**config.mk**
```make
export PLATFORM = ihp-sg13g2
export DESIGN_NAME = wb_port_arbiter_flat
export DESIGN_NICKNAME = d
export VERILOG_FILES = /design/src/rtl/wb_port_arbiter_pkg.sv /design/src/rtl/wb_port_arbiter_if.sv /design/src/rtl/wb_port_arbiter_pick.sv /design/src/rtl/wb_port_arbiter.sv /design/src/flat_wrapper.sv
export SDC_FILE = /design/constraint.sdc
export NUM_CORES = 1
export LEC_CHECK = 0
export ABC_AREA = 1
export BUFFER_PORTS_ARGS = -buffer_cell sg13g2_buf_4
export CORE_MARGIN = 17
export CORE_UTILIZATION = 34
export DETAILED_ROUTE_END_ITERATION = 10
export SYNTH_ARGS = -nofsm -noshare
export SYNTH_HDL_FRONTEND = slang
export SYNTH_SLANG_ARGS = --single-unit
```
**constraint.sdc**
```tcl
create_clock -name clk -period 1.2 [get_ports clk]
set_input_delay 0 -clock clk [delete_from_list [all_inputs] [get_ports clk]]
set_output_delay 0 -clock clk [all_outputs]
set_load 0.05 [all_outputs]
```
**src/rtl/wb_port_arbiter_pkg.sv**
```systemverilog
// rtl/wb_port_arbiter_pkg.sv - shared types and constants for the write-back port arbiter
package wb_port_arbiter_pkg;

  // Datapath defaults shared with the register-file write port
  localparam int WB_DATA_W = 64;
  localparam int WB_RD_W   = 5;

  // Write-back mux select encoding
  localparam logic SEL_A = 1'b0;
  localparam logic SEL_B = 1'b1;

  // Which port currently holds the burst
  typedef enum logic [1:0] {
    IDLE  = 2'd0,
    OWN_A = 2'd1,
    OWN_B = 2'd2
  } owner_t;

endpackage

```
**src/rtl/wb_port_arbiter_if.sv**
```systemverilog
// rtl/wb_port_arbiter_if.sv - request ports and register-file write port bundle
interface wb_port_arbiter_if
  import wb_port_arbiter_pkg::*;
#(
  parameter int DATA_W = WB_DATA_W,
  parameter int RD_W   = WB_RD_W
);

  logic              a_valid;
  logic              a_ready;
  logic [DATA_W-1:0] a_data;
  logic [RD_W-1:0]   a_rd;

  logic              b_valid;
  logic              b_ready;
  logic [DATA_W-1:0] b_data;
  logic [RD_W-1:0]   b_rd;

  logic              out_valid;
  logic              out_ready;
  logic              out_sel;
  logic [DATA_W-1:0] out_data;
  logic [RD_W-1:0]   out_rd;

  // Requesters plus register file: drive requests and consume the held write
  modport master (
    output a_valid, a_data, a_rd,
    output b_valid, b_data, b_rd,
    output out_ready,
    input  a_ready, b_ready,
    input  out_valid, out_sel, out_data, out_rd
  );

  // Arbiter side
  modport slave (
    input  a_valid, a_data, a_rd,
    input  b_valid, b_data, b_rd,
    input  out_ready,
    output a_ready, b_ready,
    output out_valid, out_sel, out_data, out_rd
  );

endinterface

```
**src/rtl/wb_port_arbiter_pick.sv**
```systemverilog
// rtl/wb_port_arbiter_pick.sv - combinational burst-limited round-robin winner selection
module wbarb_pick
  import wb_port_arbiter_pkg::*;
#(
  parameter int MAX_BURST = 4,
  parameter int CNT_W     = $clog2(MAX_BURST + 1)
) (
  input  owner_t           owner,
  input  logic [CNT_W-1:0] cnt,
  input  logic             last_winner,
  input  logic             a_valid,
  input  logic             b_valid,
  output logic             winner,
  output logic             winner_valid
);

  localparam logic [CNT_W-1:0] MAX_CNT = CNT_W'(MAX_BURST);

  // The owner may keep going below the burst limit, or past it when nobody else waits
  logic may_extend;
  assign may_extend = (cnt < MAX_CNT);

  // Owner continuation first, then round-robin tie-break, then the lone requester
  always_comb begin
    winner       = SEL_A;
    winner_valid = 1'b0;
    if (owner == OWN_A && a_valid && (may_extend || !b_valid)) begin
      winner       = SEL_A;
      winner_valid = 1'b1;
    end else if (owner == OWN_B && b_valid && (may_extend || !a_valid)) begin
      winner       = SEL_B;
      winner_valid = 1'b1;
    end else if (a_valid && b_valid) begin
      winner       = ~last_winner;
      winner_valid = 1'b1;
    end else if (a_valid) begin
      winner       = SEL_A;
      winner_valid = 1'b1;
    end else if (b_valid) begin
      winner       = SEL_B;
      winner_valid = 1'b1;
    end
  end

endmodule

```
**src/rtl/wb_port_arbiter.sv**
```systemverilog
// rtl/wb_port_arbiter.sv - two-port register-file write arbiter with one-entry output stage
module wb_port_arbiter
  import wb_port_arbiter_pkg::*;
#(
  parameter int DATA_W    = WB_DATA_W,
  parameter int RD_W      = WB_RD_W,
  parameter int MAX_BURST = 4
) (
  input  logic                clk,
  input  logic                rst_n,
  wb_port_arbiter_if.slave    bus
);

  localparam int               CNT_W   = $clog2(MAX_BURST + 1);
  localparam logic [CNT_W-1:0] MAX_CNT = CNT_W'(MAX_BURST);
  localparam logic [CNT_W-1:0] ONE_CNT = CNT_W'(1);

  owner_t            owner;
  logic [CNT_W-1:0]  cnt;
  logic              last_winner;
  logic              out_valid_q;
  logic              out_sel_q;
  logic [DATA_W-1:0] out_data_q;
  logic [RD_W-1:0]   out_rd_q;

  logic              load_ok;
  logic              winner;
  logic              winner_valid;
  logic              take;
  logic              same_owner;

  // Stage can accept when empty or being drained this cycle
  assign load_ok = !out_valid_q || bus.out_ready;

  // rst_n gates the readies so nothing is accepted while reset is held
  assign take        = rst_n && load_ok && winner_valid;
  assign bus.a_ready = take && (winner == SEL_A);
  assign bus.b_ready = take && (winner == SEL_B);

  assign same_owner = ((winner == SEL_A) && (owner == OWN_A)) ||
                      ((winner == SEL_B) && (owner == OWN_B));

  wbarb_pick #(
    .MAX_BURST (MAX_BURST),
    .CNT_W     (CNT_W)
  ) u_pick (
    .owner        (owner),
    .cnt          (cnt),
    .last_winner  (last_winner),
    .a_valid      (bus.a_valid),
    .b_valid      (bus.b_valid),
    .winner       (winner),
    .winner_valid (winner_valid)
  );

  // Ownership FSM, burst counter and registered write-back entry
  always_ff @(posedge clk or negedge rst_n) begin
    if (!rst_n) begin
      owner       <= IDLE;
      cnt         <= '0;
      last_winner <= SEL_B;
      out_valid_q <= 1'b0;
      out_sel_q   <= SEL_A;
      out_data_q  <= '0;
      out_rd_q    <= '0;
    end else if (load_ok) begin
      if (winner_valid) begin
        out_valid_q <= 1'b1;
        out_sel_q   <= winner;
        out_data_q  <= (winner == SEL_B) ? bus.b_data : bus.a_data;
        out_rd_q    <= (winner == SEL_B) ? bus.b_rd : bus.a_rd;
        last_winner <= winner;
        owner       <= (winner == SEL_B) ? OWN_B : OWN_A;
        if (same_owner) begin
          cnt <= (cnt == MAX_CNT) ? cnt : cnt + ONE_CNT;
        end else begin
          cnt <= ONE_CNT;
        end
      end else begin
        out_valid_q <= 1'b0;
        owner       <= IDLE;
        cnt         <= '0;
      end
    end
  end

  assign bus.out_valid = out_valid_q;
  assign bus.out_sel   = out_sel_q;
  assign bus.out_data  = out_data_q;
  assign bus.out_rd    = out_rd_q;

endmodule

```
**src/flat_wrapper.sv**
```systemverilog
// flat-port wrapper written by rule: the top's interface ports become plain ports
module wb_port_arbiter_flat import wb_port_arbiter_pkg::*;
#(
  parameter int DATA_W    = WB_DATA_W,
  parameter int RD_W      = WB_RD_W,
  parameter int MAX_BURST = 4
)
  (clk, rst_n, bus_a_valid, bus_a_data, bus_a_rd, bus_b_valid, bus_b_data, bus_b_rd, bus_out_ready, bus_a_ready, bus_b_ready, bus_out_valid, bus_out_sel, bus_out_data, bus_out_rd);
  wb_port_arbiter_if #(.DATA_W(DATA_W), .RD_W(RD_W)) bus_i ();
  input  logic clk;
  input  logic rst_n;
  input wire logic [$bits(bus_i.a_valid)-1:0] bus_a_valid;
  input wire logic [$bits(bus_i.a_data)-1:0] bus_a_data;
  input wire logic [$bits(bus_i.a_rd)-1:0] bus_a_rd;
  input wire logic [$bits(bus_i.b_valid)-1:0] bus_b_valid;
  input wire logic [$bits(bus_i.b_data)-1:0] bus_b_data;
  input wire logic [$bits(bus_i.b_rd)-1:0] bus_b_rd;
  input wire logic [$bits(bus_i.out_ready)-1:0] bus_out_ready;
  output wire logic [$bits(bus_i.a_ready)-1:0] bus_a_ready;
  output wire logic [$bits(bus_i.b_ready)-1:0] bus_b_ready;
  output wire logic [$bits(bus_i.out_valid)-1:0] bus_out_valid;
  output wire logic [$bits(bus_i.out_sel)-1:0] bus_out_sel;
  output wire logic [$bits(bus_i.out_data)-1:0] bus_out_data;
  output wire logic [$bits(bus_i.out_rd)-1:0] bus_out_rd;
  assign bus_i.a_valid = bus_a_valid;
  assign bus_i.a_data = bus_a_data;
  assign bus_i.a_rd = bus_a_rd;
  assign bus_i.b_valid = bus_b_valid;
  assign bus_i.b_data = bus_b_data;
  assign bus_i.b_rd = bus_b_rd;
  assign bus_i.out_ready = bus_out_ready;
  assign bus_a_ready = bus_i.a_ready;
  assign bus_b_ready = bus_i.b_ready;
  assign bus_out_valid = bus_i.out_valid;
  assign bus_out_sel = bus_i.out_sel;
  assign bus_out_data = bus_i.out_data;
  assign bus_out_rd = bus_i.out_rd;
  wb_port_arbiter #(.DATA_W(DATA_W), .RD_W(RD_W), .MAX_BURST(MAX_BURST)) u_core (.clk(clk), .rst_n(rst_n), .bus(bus_i));
endmodule
```
# == Word-level counts from Yosys, hierarchy flattened ==
# Cells that the tools add are included.
# word_totals
wordCells,52
out_inout_bits,73
register_bits,77
in_bits,143
# classes
n_reduce_logical,20
mux,17
addsub,1
bitwise,2
n_eq_ne,4
n_lt_le_gt_ge,1
# ops
op,n
$mux 64,1
$logic_and 1x1->1,11
$mux 1,10
$mux 3,3
$mux 5,1
$logic_or 1x1->1,4
$mux 2,2
$reduce_and 2->1,2
$add 3x1->3 const B,1
$eq 3x3->1 const B,1
$logic_not 1->1,3
$lt 3x3->1 const B,1
$ne 3x3->1 const B,1
$eq 2x1->1 const B,1
$eq 2x2->1 const B,1
$not 1->1,2

# == Depth between registers and ports, before layout ==
# Gate-level depths: netlist of the first run.
# depth
word_depth,10
ltp_mapped,12
mapped_depth_nobuf,11

# == Cells and area by module ==
# A second synthesis of the first run with hierarchy kept.
# unflattened
hier_cells,418
area_unflattened_um2,6442.6
# by_module_without_submodules
module,n_inst,seq_area_each_um2,cells_each,area_per_inst_um2
wb_port_arbiter,1,3772.1,407,6351.8
wbarb_pick,1,0.0,11,90.7

# == Worst setup path before layout of the first run ==
# Ideal clock, no wire load.
# synth_path
path_type,register -> output
startpoint,reg u_core.out_valid_q (netlist: u_core.bus.out_valid)
endpoint,out bus_b_ready
path_stages_with_launch,9
path_buffers,2
slack_ns,-0.006
required_time_ns,1.200
arrival_ns,1.206
path_cell_list,dfrbpq_1 -> nor2b_1 -> nor2_2 -> inv_1 -> nor2_2 -> buf_8 -> buf_8 -> inv_1 -> nor2_1
# synth_between
elab_chain_cells,5
# synth_rtl
item,line_no,source
from (decl),wb_port_arbiter.sv:21,logic out_valid_q;
from (signal assigned),wb_port_arbiter.sv:62,out_valid_q <= 1'b0;
from (signal assigned),wb_port_arbiter.sv:68,out_valid_q <= 1'b1;
from (signal assigned),wb_port_arbiter.sv:80,out_valid_q <= 1'b0;
$logic_not 1->1,wb_port_arbiter.sv:33,assign load_ok = !out_valid_q || bus.out_ready;
$logic_or 1x1->1,wb_port_arbiter.sv:33,
$logic_and 1x1->1 (2 in a row),wb_port_arbiter.sv:36,assign take = rst_n && load_ok && winner_valid;
$logic_and 1x1->1,wb_port_arbiter.sv:38,assign bus.b_ready = take && (winner == SEL_B);
to (decl),flat_wrapper.sv:20,output wire logic [$bits(bus_i.b_ready)-1:0] bus_b_ready;
# No other way between the ends.

# == Worst setup path in the final report of the first run ==
# layout_path
startpoint,reg u_core.owner[0]
endpoint,out bus_a_ready
# layout_between
elab_chain_cells,7
elab_cells_between_ends,13
cone_classes,2 x eq/ne; 4 x mux; 1 x bitwise; 6 x reduce/logical
# layout_rtl
item,line_no,source
from (decl),wb_port_arbiter.sv:18,owner_t owner;
from (signal assigned),wb_port_arbiter.sv:73,owner <= (winner == SEL_B) ? OWN_B : OWN_A;
$eq 2x2->1,wb_port_arbiter_pick.sv:30,end else if (owner == OWN_B && b_valid && (may_extend || !a_valid)) begin
$logic_and 1x1->1 (2 in a row),wb_port_arbiter_pick.sv:30,
$mux 1,wb_port_arbiter_pick.sv:30,
$mux 1,wb_port_arbiter_pick.sv:27,if (owner == OWN_A && a_valid && (may_extend || !b_valid)) begin
$logic_and 1x1->1 or $not 1->1 (tied branches),"wb_port_arbiter.sv:36, wb_port_arbiter.sv:37",
$logic_and 1x1->1 *,wb_port_arbiter.sv:37,assign bus.a_ready = take && (winner == SEL_A);
to (decl),flat_wrapper.sv:19,output wire logic [$bits(bus_i.a_ready)-1:0] bus_a_ready;
# Every way passes the cells marked *; elsewhere a longest branch is shown, timed or not.

==> flow_metrics.tcl, run 1 <==
set metrics [dict create \
    cts_tree "done" \
    ios 216 \
    synth_largest_area_cell "dfrbpq_1" \
    status "finished with violations" \
    cp.required_ps 1200 \
    crit_path_max_fanout 3 \
    initialDrtViolationCount 266 \
    synthDistinctLibCells 19 \
    min_path_type "in -> reg" \
    numCtsBuffers 17 \
    fmax_ghz 0.865 \
    num_antenna_cells 0 \
    area_delta_synth_final_pct 92.8 \
    grt_pass1_wl_mm 34.5 \
    clock_sinks 77 \
    routed_wl_mm 22.9 \
    end_kind "primary output" \
    power_density_nw_per_um2 713 \
    syn-num-nets 575 \
    stdcell_area_um2 13200 \
    final-setup-viol-count 0 \
    synth_warnings 1 \
    worst_pin_slew_ps 273 \
    period_needed_ps 1160 \
    hold_path_depth 4 \
    cts_root_buf "buf_8" \
    core_area_um2 19800 \
    critPathLaunchType "register" \
    power_uw 9440 \
    synth-seq-cells 77 \
    wl_metal2_mm 13.2 \
    syn_area_um2 6870 \
    wl_metal3_mm 9.07 \
    drt_pass1_iterations 4 \
    drv_fanout 1 \
    finalCritPeriodShare_pct 96.4 \
    wl_per_cell_um 27.1 \
    slew_headroom_pct 89.1 \
    gp_congestion 0.585 \
    fin_ws_ps 43.5 \
    min_to "u_core.bus.out_valid" \
    antenna_left 0 \
    rr_worst_depth 12 \
    grt_overflow_total 0 \
    cap_violations 0 \
    synth.most_common_cell "nand2_1" \
    crit-reg2reg-launch "u_core.owner[0]" \
    antenna_found_initial 0 \
    p_leak_uw 0.577 \
    final_nets 989 \
    finalHoldViolCount 0 \
    dpl-instance-area_um2 10000 \
    ir_drop_mv 11.8 \
    ff2ff_setup_slack_ps 80 \
    cp.arrival_ps 1160 \
    post-place-ws_ps -22.7 \
    netlist.area_leader.share_pct 54.9 \
    dp_cells 678 \
    synthTopCellsByCount "213 x nand2_1, 77 x dfrbpq_1, 73 x nand3_1" \
    synth_area_per_cell_um2 15.9 \
    die_h_um 176 \
    slew_viol_final 0 \
    num_tap_cells 0 \
    critPathKind "reg -> out" \
    seq_area_frac_synth_pct 54.9 \
    hpwl_mm 15.8 \
    r2r_end "u_core.bus.out_data[17]" \
    die_x_um 176 \
    initial_core_util_pct 34.7 \
    numPortBuffers 215 \
    wl_metal4_um 609 \
    path_clk_slew_ps 30 \
    grt_pass1_vias 4621 \
    rsz0062_at_grt "true" \
    drive_gt1_share_pct 33.9 \
    grt_max_degree 17 \
    hold_start "bus_out_ready" \
    grt.total_usage_pct 9.97 \
    clock_path_buffers 2 \
    cts_max_level 4 \
    vias 4344 \
    route.detailed.drc 0 \
    violations "max-fanout violations" \
    yosys-top-cells-area "dfrbpq_1 55%, nand2_1 23%, nand3_1 9.6%" \
    clk_latency_ps 290 \
    viasPerCell 5.13 \
    synth_flop_cell "dfrbpq_1" \
    rows 37 \
    dieArea_um2 31000 \
    synthCells 432 \
    fin_worst_skew_ps 4.31 \
    instances_no_fill 847 \
]
-- per-layer routing --
layer	vias to the layer above	GRT usage [%]	part of all wire, %
Metal5	-	0	0
Metal2	1989	26.7	58
Metal3	88	14.4	40
Metal1	2267	-	-
Metal4	0	0.379	2.7
-- area by class of cell --
class,instances,area (µm²)
multi-input combinational,320,2560
timing repair buffer,417,6030
clock buffer,17,749
sequential,77,3780
inverter,13,96.2
clock inverter,3,16.3
fill,872,6570
-- kinds of logic (layout without fill, tap and decap cells) --
family                 Yosys count  after routing  synth area share, %
AND/OR/NAND/NOR                314            314                 36.3
flip-flops                      77             77                 54.9
buffers and inverters           35            450                 7.90
AO/OA/AOI/OAI                    6              6                0.845
-- worst max-delay path, cell delays in order (launching register included) --
cell	delay (ps)
dfrbpq_2	200
inv_4	30
nor2_2	70
nand2_2	50
nand2_2	40
nand2_2	50
nand2_2	50
nand2_2	110
buf_8	110
nor2_2	60
buf_8	100
-- where the power goes --
group          internal (µW)  total [µW]  switching (µW)
Combinational           1120        2410            1300
Sequential              4010        4170             168
Clock                   2000        2850             849
Total                   7120        9440            2310
-- cells in the final DEF (no fill, tap or decap), types with 12 or more instances in the layout --
cell type	n
dfrbpq_1	74
inv_1	12
nand2_1	213
buf_4	224
buf_16	16
nand3_1	73
buf_1	35
nand2_2	15
buf_2	12
dlygate4sd3_1	141
-- repair_timing --
action,CTS,global route
setup buffers,3,5
hold buffers,141,0
endpoints found under the setup margin,12,64
endpoints found under the hold margin,71,0
gates resized for setup,9,12
pin swaps,1,5
gates cloned,0,0
-- worst max-delay path by stage --
stage / start / end / slack, ps / cells past startpoint
6_report: u_core.owner[0] / bus_a_ready / 40 / 10
4_1_cts: u_core.cnt[2] / bus_b_ready / -2 / 11
3_5_place_dp: u_core.owner[0] / u_core.bus.out_data[31] / -20 / 12
3_3_place_gp: u_core.cnt[2] / u_core.bus.out_data[57] / 20 / 11
5_1_grt: u_core.owner[0] / bus_a_ready / -40 / 10
2_1_floorplan: u_core.bus.out_valid / u_core.bus.out_sel / 110 / 7
-- flip-flops by register name (all words and copies together) (netlist names) --
register / flops
u_core.last_winner: 1
u_core.bus.out_sel: 1
u_core.bus.out_rd: 5
u_core.bus.out_data: 64
u_core.owner: 2
u_core.cnt: 3
u_core.bus.out_valid: 1
-- stage by stage --
stage | utilization (%) | hold slack, ps | TNS [ps]
floorplan | - | 97.0 | 0
global placement | 50.6 | 181 | 0
detailed placement | 50.6 | 184 | -113
CTS | 66.5 | 14.1 | -2.13
global route | 66.8 | 10.0 | -79.2
finish | 66.8 | 4.06 | 0
Note: power is estimated with default switching activity, not from simulation.
==> run 2: changes to the inputs <==
--- a/config.mk
+++ b/config.mk
@@ -5,7 +5,6 @@
 export SDC_FILE = /design/constraint.sdc
 export NUM_CORES = 1
 export LEC_CHECK = 0
-export ABC_AREA = 1
 export BUFFER_PORTS_ARGS = -buffer_cell sg13g2_buf_4
 export CORE_MARGIN = 17
 export CORE_UTILIZATION = 34
==> flow_metrics.tcl, run 2 <==
set metrics [dict create \
    drv_fanout 1 \
    rows 42 \
    finalHoldViolCount 0 \
    vias 6005 \
    netlist.area_leader.share_pct 42.3 \
    dieArea_um2 38400 \
    dp_cells 869 \
    hpwl_mm 20.7 \
    clk_latency_ps 300 \
    synthTopCellsByCount "145 x inv_1, 77 x dfrbpq_1, 76 x o21ai_1" \
    core_area_um2 25600 \
    grt_max_degree 17 \
    p_leak_uw 0.790 \
    synthCells 601 \
    register_area_um2 3780 \
    path_clk_slew_ps 30 \
    grt.total_usage_pct 10.1 \
    slowest_stage "dfrbpq_2" \
    routed_wl_mm 28.9 \
    drive_gt1_share_pct 28.4 \
    post-place-ws_ps -63.8 \
    clock_sinks 77 \
    synth.most_common_cell "inv_1" \
    cp.arrival_ps 1440 \
    critPathKind "reg -> reg" \
    seq_area_frac_synth_pct 42.3 \
    numPortBuffers 215 \
    worst_pin_slew_ps 236 \
    cts_tree "done" \
    power_density_nw_per_um2 668 \
    final_nets 1191 \
    numCtsBuffers 17 \
    slew_viol_final 0 \
    fin_worst_skew_ps 10.3 \
    synth_warnings 1 \
    cts_max_level 4 \
    cp.required_ps 1360 \
    crit-reg2reg-launch "u_core.cnt[2]" \
    fmax_ghz 0.784 \
    path_cells "o21ai_1 -> a22oi_1 -> buf_4 -> buf_8 -> buf_1 -> buf_8 -> buf_16 -> a221oi_1 -> o21ai_1" \
    period_needed_ps 1280 \
    fillerInstances 1255 \
    ff2ff_setup_slack_ps -80 \
    crit_path_max_fanout 8 \
    num_tap_cells 0 \
    ir_drop_mv 10.9 \
    setup.worst_path.end "u_core.bus.out_data[32]" \
    cp_top_family "compound AO/OA/AOI/OAI gates" \
    instances_no_fill 1049 \
    cp-startpoint "u_core.cnt[2]" \
    gp_congestion 0.574 \
    antenna_found_initial 0 \
    synth_area_per_cell_um2 14.9 \
    cts_root_buf "buf_8" \
    die_x_um 196 \
    area_delta_synth_final_pct 77.7 \
    initial_core_util_pct 34.9 \
    syn_area_um2 8930 \
    r2r_end "u_core.bus.out_data[32]" \
    layout_commonest_cell "buf_4" \
    critPathLaunchType "register" \
    antenna_left 0 \
    grt_overflow_total 0 \
    yosys-top-cells-area "dfrbpq_1 42%, a221oi_1 11%, and3_1 9.8%" \
    violations "max-fanout violations, negative setup slack" \
    num_antenna_cells 0 \
    rr_worst_depth 9 \
    synth-seq-cells 77 \
    synth_largest_area_cell "dfrbpq_1" \
    multi_input_area_um2 3550 \
    layout_common_cells "226 x buf_4, 148 x inv_1, 139 x dlygate4sd3_1, 76 x o21ai_1, 76 x buf_1" \
    final-setup-viol-count 6 \
    fin_ws_ps -75.6 \
    initialDrtViolationCount 528 \
    grt_pass1_wl_mm 44.6 \
    cp.depth 9 \
    ios 216 \
    path_buf_inv 5 \
    grt_pass1_vias 6290 \
    drt_pass1_iterations 4 \
    syn-num-nets 744 \
    wl_per_cell_um 27.6 \
    min_path_type "in -> async" \
    end_kind "register" \
    synth_flop_cell "dfrbpq_1" \
    cp_slowest_stage_delay_ps 190 \
    cap_violations 0 \
    die_h_um 196 \
    clock_path_buffers 2 \
    finalCritPeriodShare_pct 106 \
    viasPerCell 5.72 \
    synthDistinctLibCells 24 \
    slew_headroom_pct 90.6 \
    largest_reg_flops 64 \
    status "finished with violations" \
    route.detailed.drc 0 \
    rsz0062_at_grt "true" \
]
-- run 2: area by class of cell --
cell class	count	area share, %
timing repair buffer	487	44.0
sequential	77	23.8
multi-input combinational	320	22.4
inverter	145	4.98
clock buffer	17	4.72
clock inverter	3	0.103
-- run 2: cell families (layout without fill, tap and decap cells) --
| logic type | count (synthesis) | after routing | share of synthesized area (%) |
|---|---|---|---|
| AO/OA/AOI/OAI | 221 | 221 | 26.8 |
| flip-flops | 77 | 77 | 42.3 |
| AND/OR/NAND/NOR | 99 | 99 | 12.8 |
| buffers and inverters | 204 | 652 | 18.1 |
-- run 2: per-layer routing --
| layer | global-route usage [%] | vias up | routed length [µm] |
|---|---|---|---|
| Metal1 | - | 3035 | - |
| Metal4 | 0.714 | 0 | 1260 |
| Metal3 | 14.1 | 205 | 11300 |
| Metal5 | 0 | - | 0 |
| Metal2 | 27.4 | 2765 | 16400 |
-- run 2: where the power goes --
| group | switching [µW] | internal [µW] | total (µW) |
|---|---|---|---|
| registers | 208 | 4100 | 4310 |
| logic | 1820 | 1580 | 3400 |
| clock network | 877 | 2000 | 2880 |
| total | 2900 | 7690 | 10600 |
-- run 2: worst min-delay path by stage --
stage                   start                      end  slack [ps]
3_3_place_gp   bus_a_data[36]  u_core.bus.out_data[36]         180
4_1_cts                 rst_n  u_core.bus.out_data[56]          40
6_report                rst_n  u_core.bus.out_data[40]          40
5_1_grt                 rst_n  u_core.bus.out_data[56]          20
3_5_place_dp   bus_a_data[36]  u_core.bus.out_data[36]         180
2_1_floorplan           rst_n   u_core.bus.out_data[0]         100
-- run 2: timing repair --
item	4_1_cts	5_1_grt
endpoints found under the hold margin	70	0
pin swaps	7	43
gates resized for setup	33	24
endpoints found under the setup margin	21	71
setup buffers	20	3
hold buffers	139	0
-- run 2: metrics by stage --
step                      hold WS [ps]  util [%]  TNS, ps  power (µW)  instance area, µm²
after detailed placement           179      48.0     -241        7160               12300
after global placement             177      48.0        0        7100               12300
after CTS                         41.3      61.1     -131       10500               15600
final                             40.8      61.9     -240       10600               15900
after global routing              17.8      61.9    -2350       11000               15900
after floorplan                   97.0         -        0        5930                8930
==> run 3: changes to the inputs <==
==> constraint.sdc (replaced) <==
create_clock -name clk -period 1.25 [get_ports clk]
set_input_delay 0 -clock clk [delete_from_list [all_inputs] [get_ports clk]]
set_output_delay 0 -clock clk [all_outputs]
set_load 0.05 [all_outputs]
==> flow_metrics.tcl, run 3 (synthesized netlist as in run 2, its figures left out) <==
set metrics [dict create \
    status "finished with violations" \
    violations "max-fanout violations" \
    numPortBuffers 215 \
    period_needed_ps 1190 \
    wl_metal3_mm 11.2 \
    rsz0062_at_grt "true" \
    cp.arrival_ps 1190 \
    p_leak_uw 0.801 \
    clock_path_buffers 2 \
    hpwl_mm 21.2 \
    crit_path_max_fanout 4 \
    drt_pass1_iterations 4 \
    grt_pass1_vias 6073 \
    grt_max_degree 17 \
    wl_per_cell_um 27.4 \
    rows 42 \
    worst_pin_slew_ps 251 \
    hold_slack_ps 113 \
    cp.required_ps 1250 \
    wl_metal4_mm 1.72 \
    gp_congestion 0.591 \
    critPathKind "reg -> out" \
    route.detailed.drc 0 \
    cts_max_level 4 \
    power_density_nw_per_um2 641 \
    slew_headroom_pct 90.0 \
    ios 216 \
    largest_reg_flops 64 \
    cts_root_buf "buf_8" \
    fillerInstances 1271 \
    highest_layer "Metal5" \
    drive_gt1_share_pct 27.7 \
    drv_fanout 1 \
    grt.total_usage_pct 9.84 \
    die_x_um 196 \
    viasPerCell 5.76 \
    die_h_um 196 \
    path_clk_slew_ps 30 \
    antenna_left 0 \
    dieArea_um2 38400 \
    ff2ff_setup_slack_ps 90 \
    vias 6004 \
    min_to "u_core.owner[0]" \
    grt_overflow_total 0 \
    fmax_ghz 0.843 \
    crit-reg2reg-launch "u_core.owner[1]" \
    initial_core_util_pct 34.9 \
    final_nets 1185 \
    setup_tns_ps 0 \
    finalHoldViolCount 0 \
    num_tap_cells 0 \
    slew_viol_final 0 \
    cts_tree "done" \
    hold_path_depth 3 \
    min_path_type "in -> reg" \
    r2r_end "u_core.bus.out_data[6]" \
    core_area_um2 25600 \
    numCtsBuffers 17 \
    layout_commonest_cell "buf_4" \
    hold_start "bus_b_valid" \
    area_delta_synth_final_pct 74.6 \
    layout_common_cells "220 x buf_4, 148 x inv_1, 140 x dlygate4sd3_1, 76 x o21ai_1" \
    grt_pass1_wl_mm 43.3 \
    rr_worst_depth 7 \
    ir_drop_mv 9.12 \
    fin_worst_skew_ps 9.20 \
    routed_wl_mm 28.6 \
    initialDrtViolationCount 517 \
    critPathLaunchType "register" \
    final-setup-viol-count 0 \
    clock_sinks 77 \
    end_kind "primary output" \
    wl_metal2_mm 15.7 \
    cap_violations 0 \
    num_antenna_cells 0 \
    antenna_found_initial 0 \
    finalCritPeriodShare_pct 94.9 \
    clk_latency_ps 300 \
]
run 3: cell types whose count changed in the layout (fill, tap and decap cells not counted), moves of 2 or more:
cell      previous run  this run
dfrbpq_2             4         2
buf_16              19        16
buf_4              226       220
dfrbpq_1            73        75
buf_8               25        19
buf_2               19        28
run 3: through the flow:
| stage | std cells | setup slack (ps) | area [µm²] | power (µW) | util, % |
|---|---|---|---|---|---|
| global placement | 874 | 87.5 | 12400 | 6850 | 48.4 |
| CTS | 1036 | 2.09 | 15500 | 9990 | 60.6 |
| floorplan | 601 | 96.2 | 8930 | 5700 | - |
| finish | 1043 | 64.4 | 15600 | 9990 | 60.9 |
| global route | 1043 | -41.7 | 15600 | 10400 | 60.9 |
| detailed placement | 874 | 29.5 | 12400 | 6900 | 48.4 |
run 3: final cells by class:
cell class                 instances  area, µm²  area share (%)
timing repair buffer             481       6700            43.0
clock buffer                      17        749            4.81
clock inverter                     3       16.3           0.105
inverter                         145        789            5.07
multi-input combinational        320       3550            22.8
sequential                        77       3780            24.2
run 3: worst max path at each step:
stage                                     from                      end  slack [ps]  depth (start not counted)
after floorplan           u_core.bus.out_valid              bus_a_ready         100                          6
after global placement    u_core.bus.out_valid  u_core.bus.out_data[39]          90                          6
after detailed placement  u_core.bus.out_valid  u_core.bus.out_data[39]          30                          6
after CTS                 u_core.bus.out_valid              bus_b_ready           2                          7
after global routing           u_core.owner[1]              bus_b_ready         -40                          7
final                          u_core.owner[1]              bus_b_ready          60                          7
run 3: what timing repair did:
action,CTS,global route
pin swaps,1,7
endpoints found under the setup margin,2,16
setup buffers,2,7
endpoints found under the hold margin,74,0
resized for setup,8,7
hold buffers,140,0
run 3: report_power, final:
| part | switching (µW) | internal [µW] |
|---|---|---|
| logic | 1720 | 1370 |
| registers | 200 | 3940 |
| clock network | 839 | 1920 |
| total | 2760 | 7230 |
run 3: critical path, stage by stage (launching register included):
cell and delay [ps]:
dfrbpq_2 190, o21ai_1 100, a22oi_1 100, buf_2 110
buf_8 80, o21ai_1 120, nor2_2 80, buf_8 100
run 3: routing by layer:
layer   up-vias  track usage [%]
Metal1     3018                -
Metal2     2699             26.9
Metal3      277             13.5
Metal4       10            0.530
Metal5        -                0
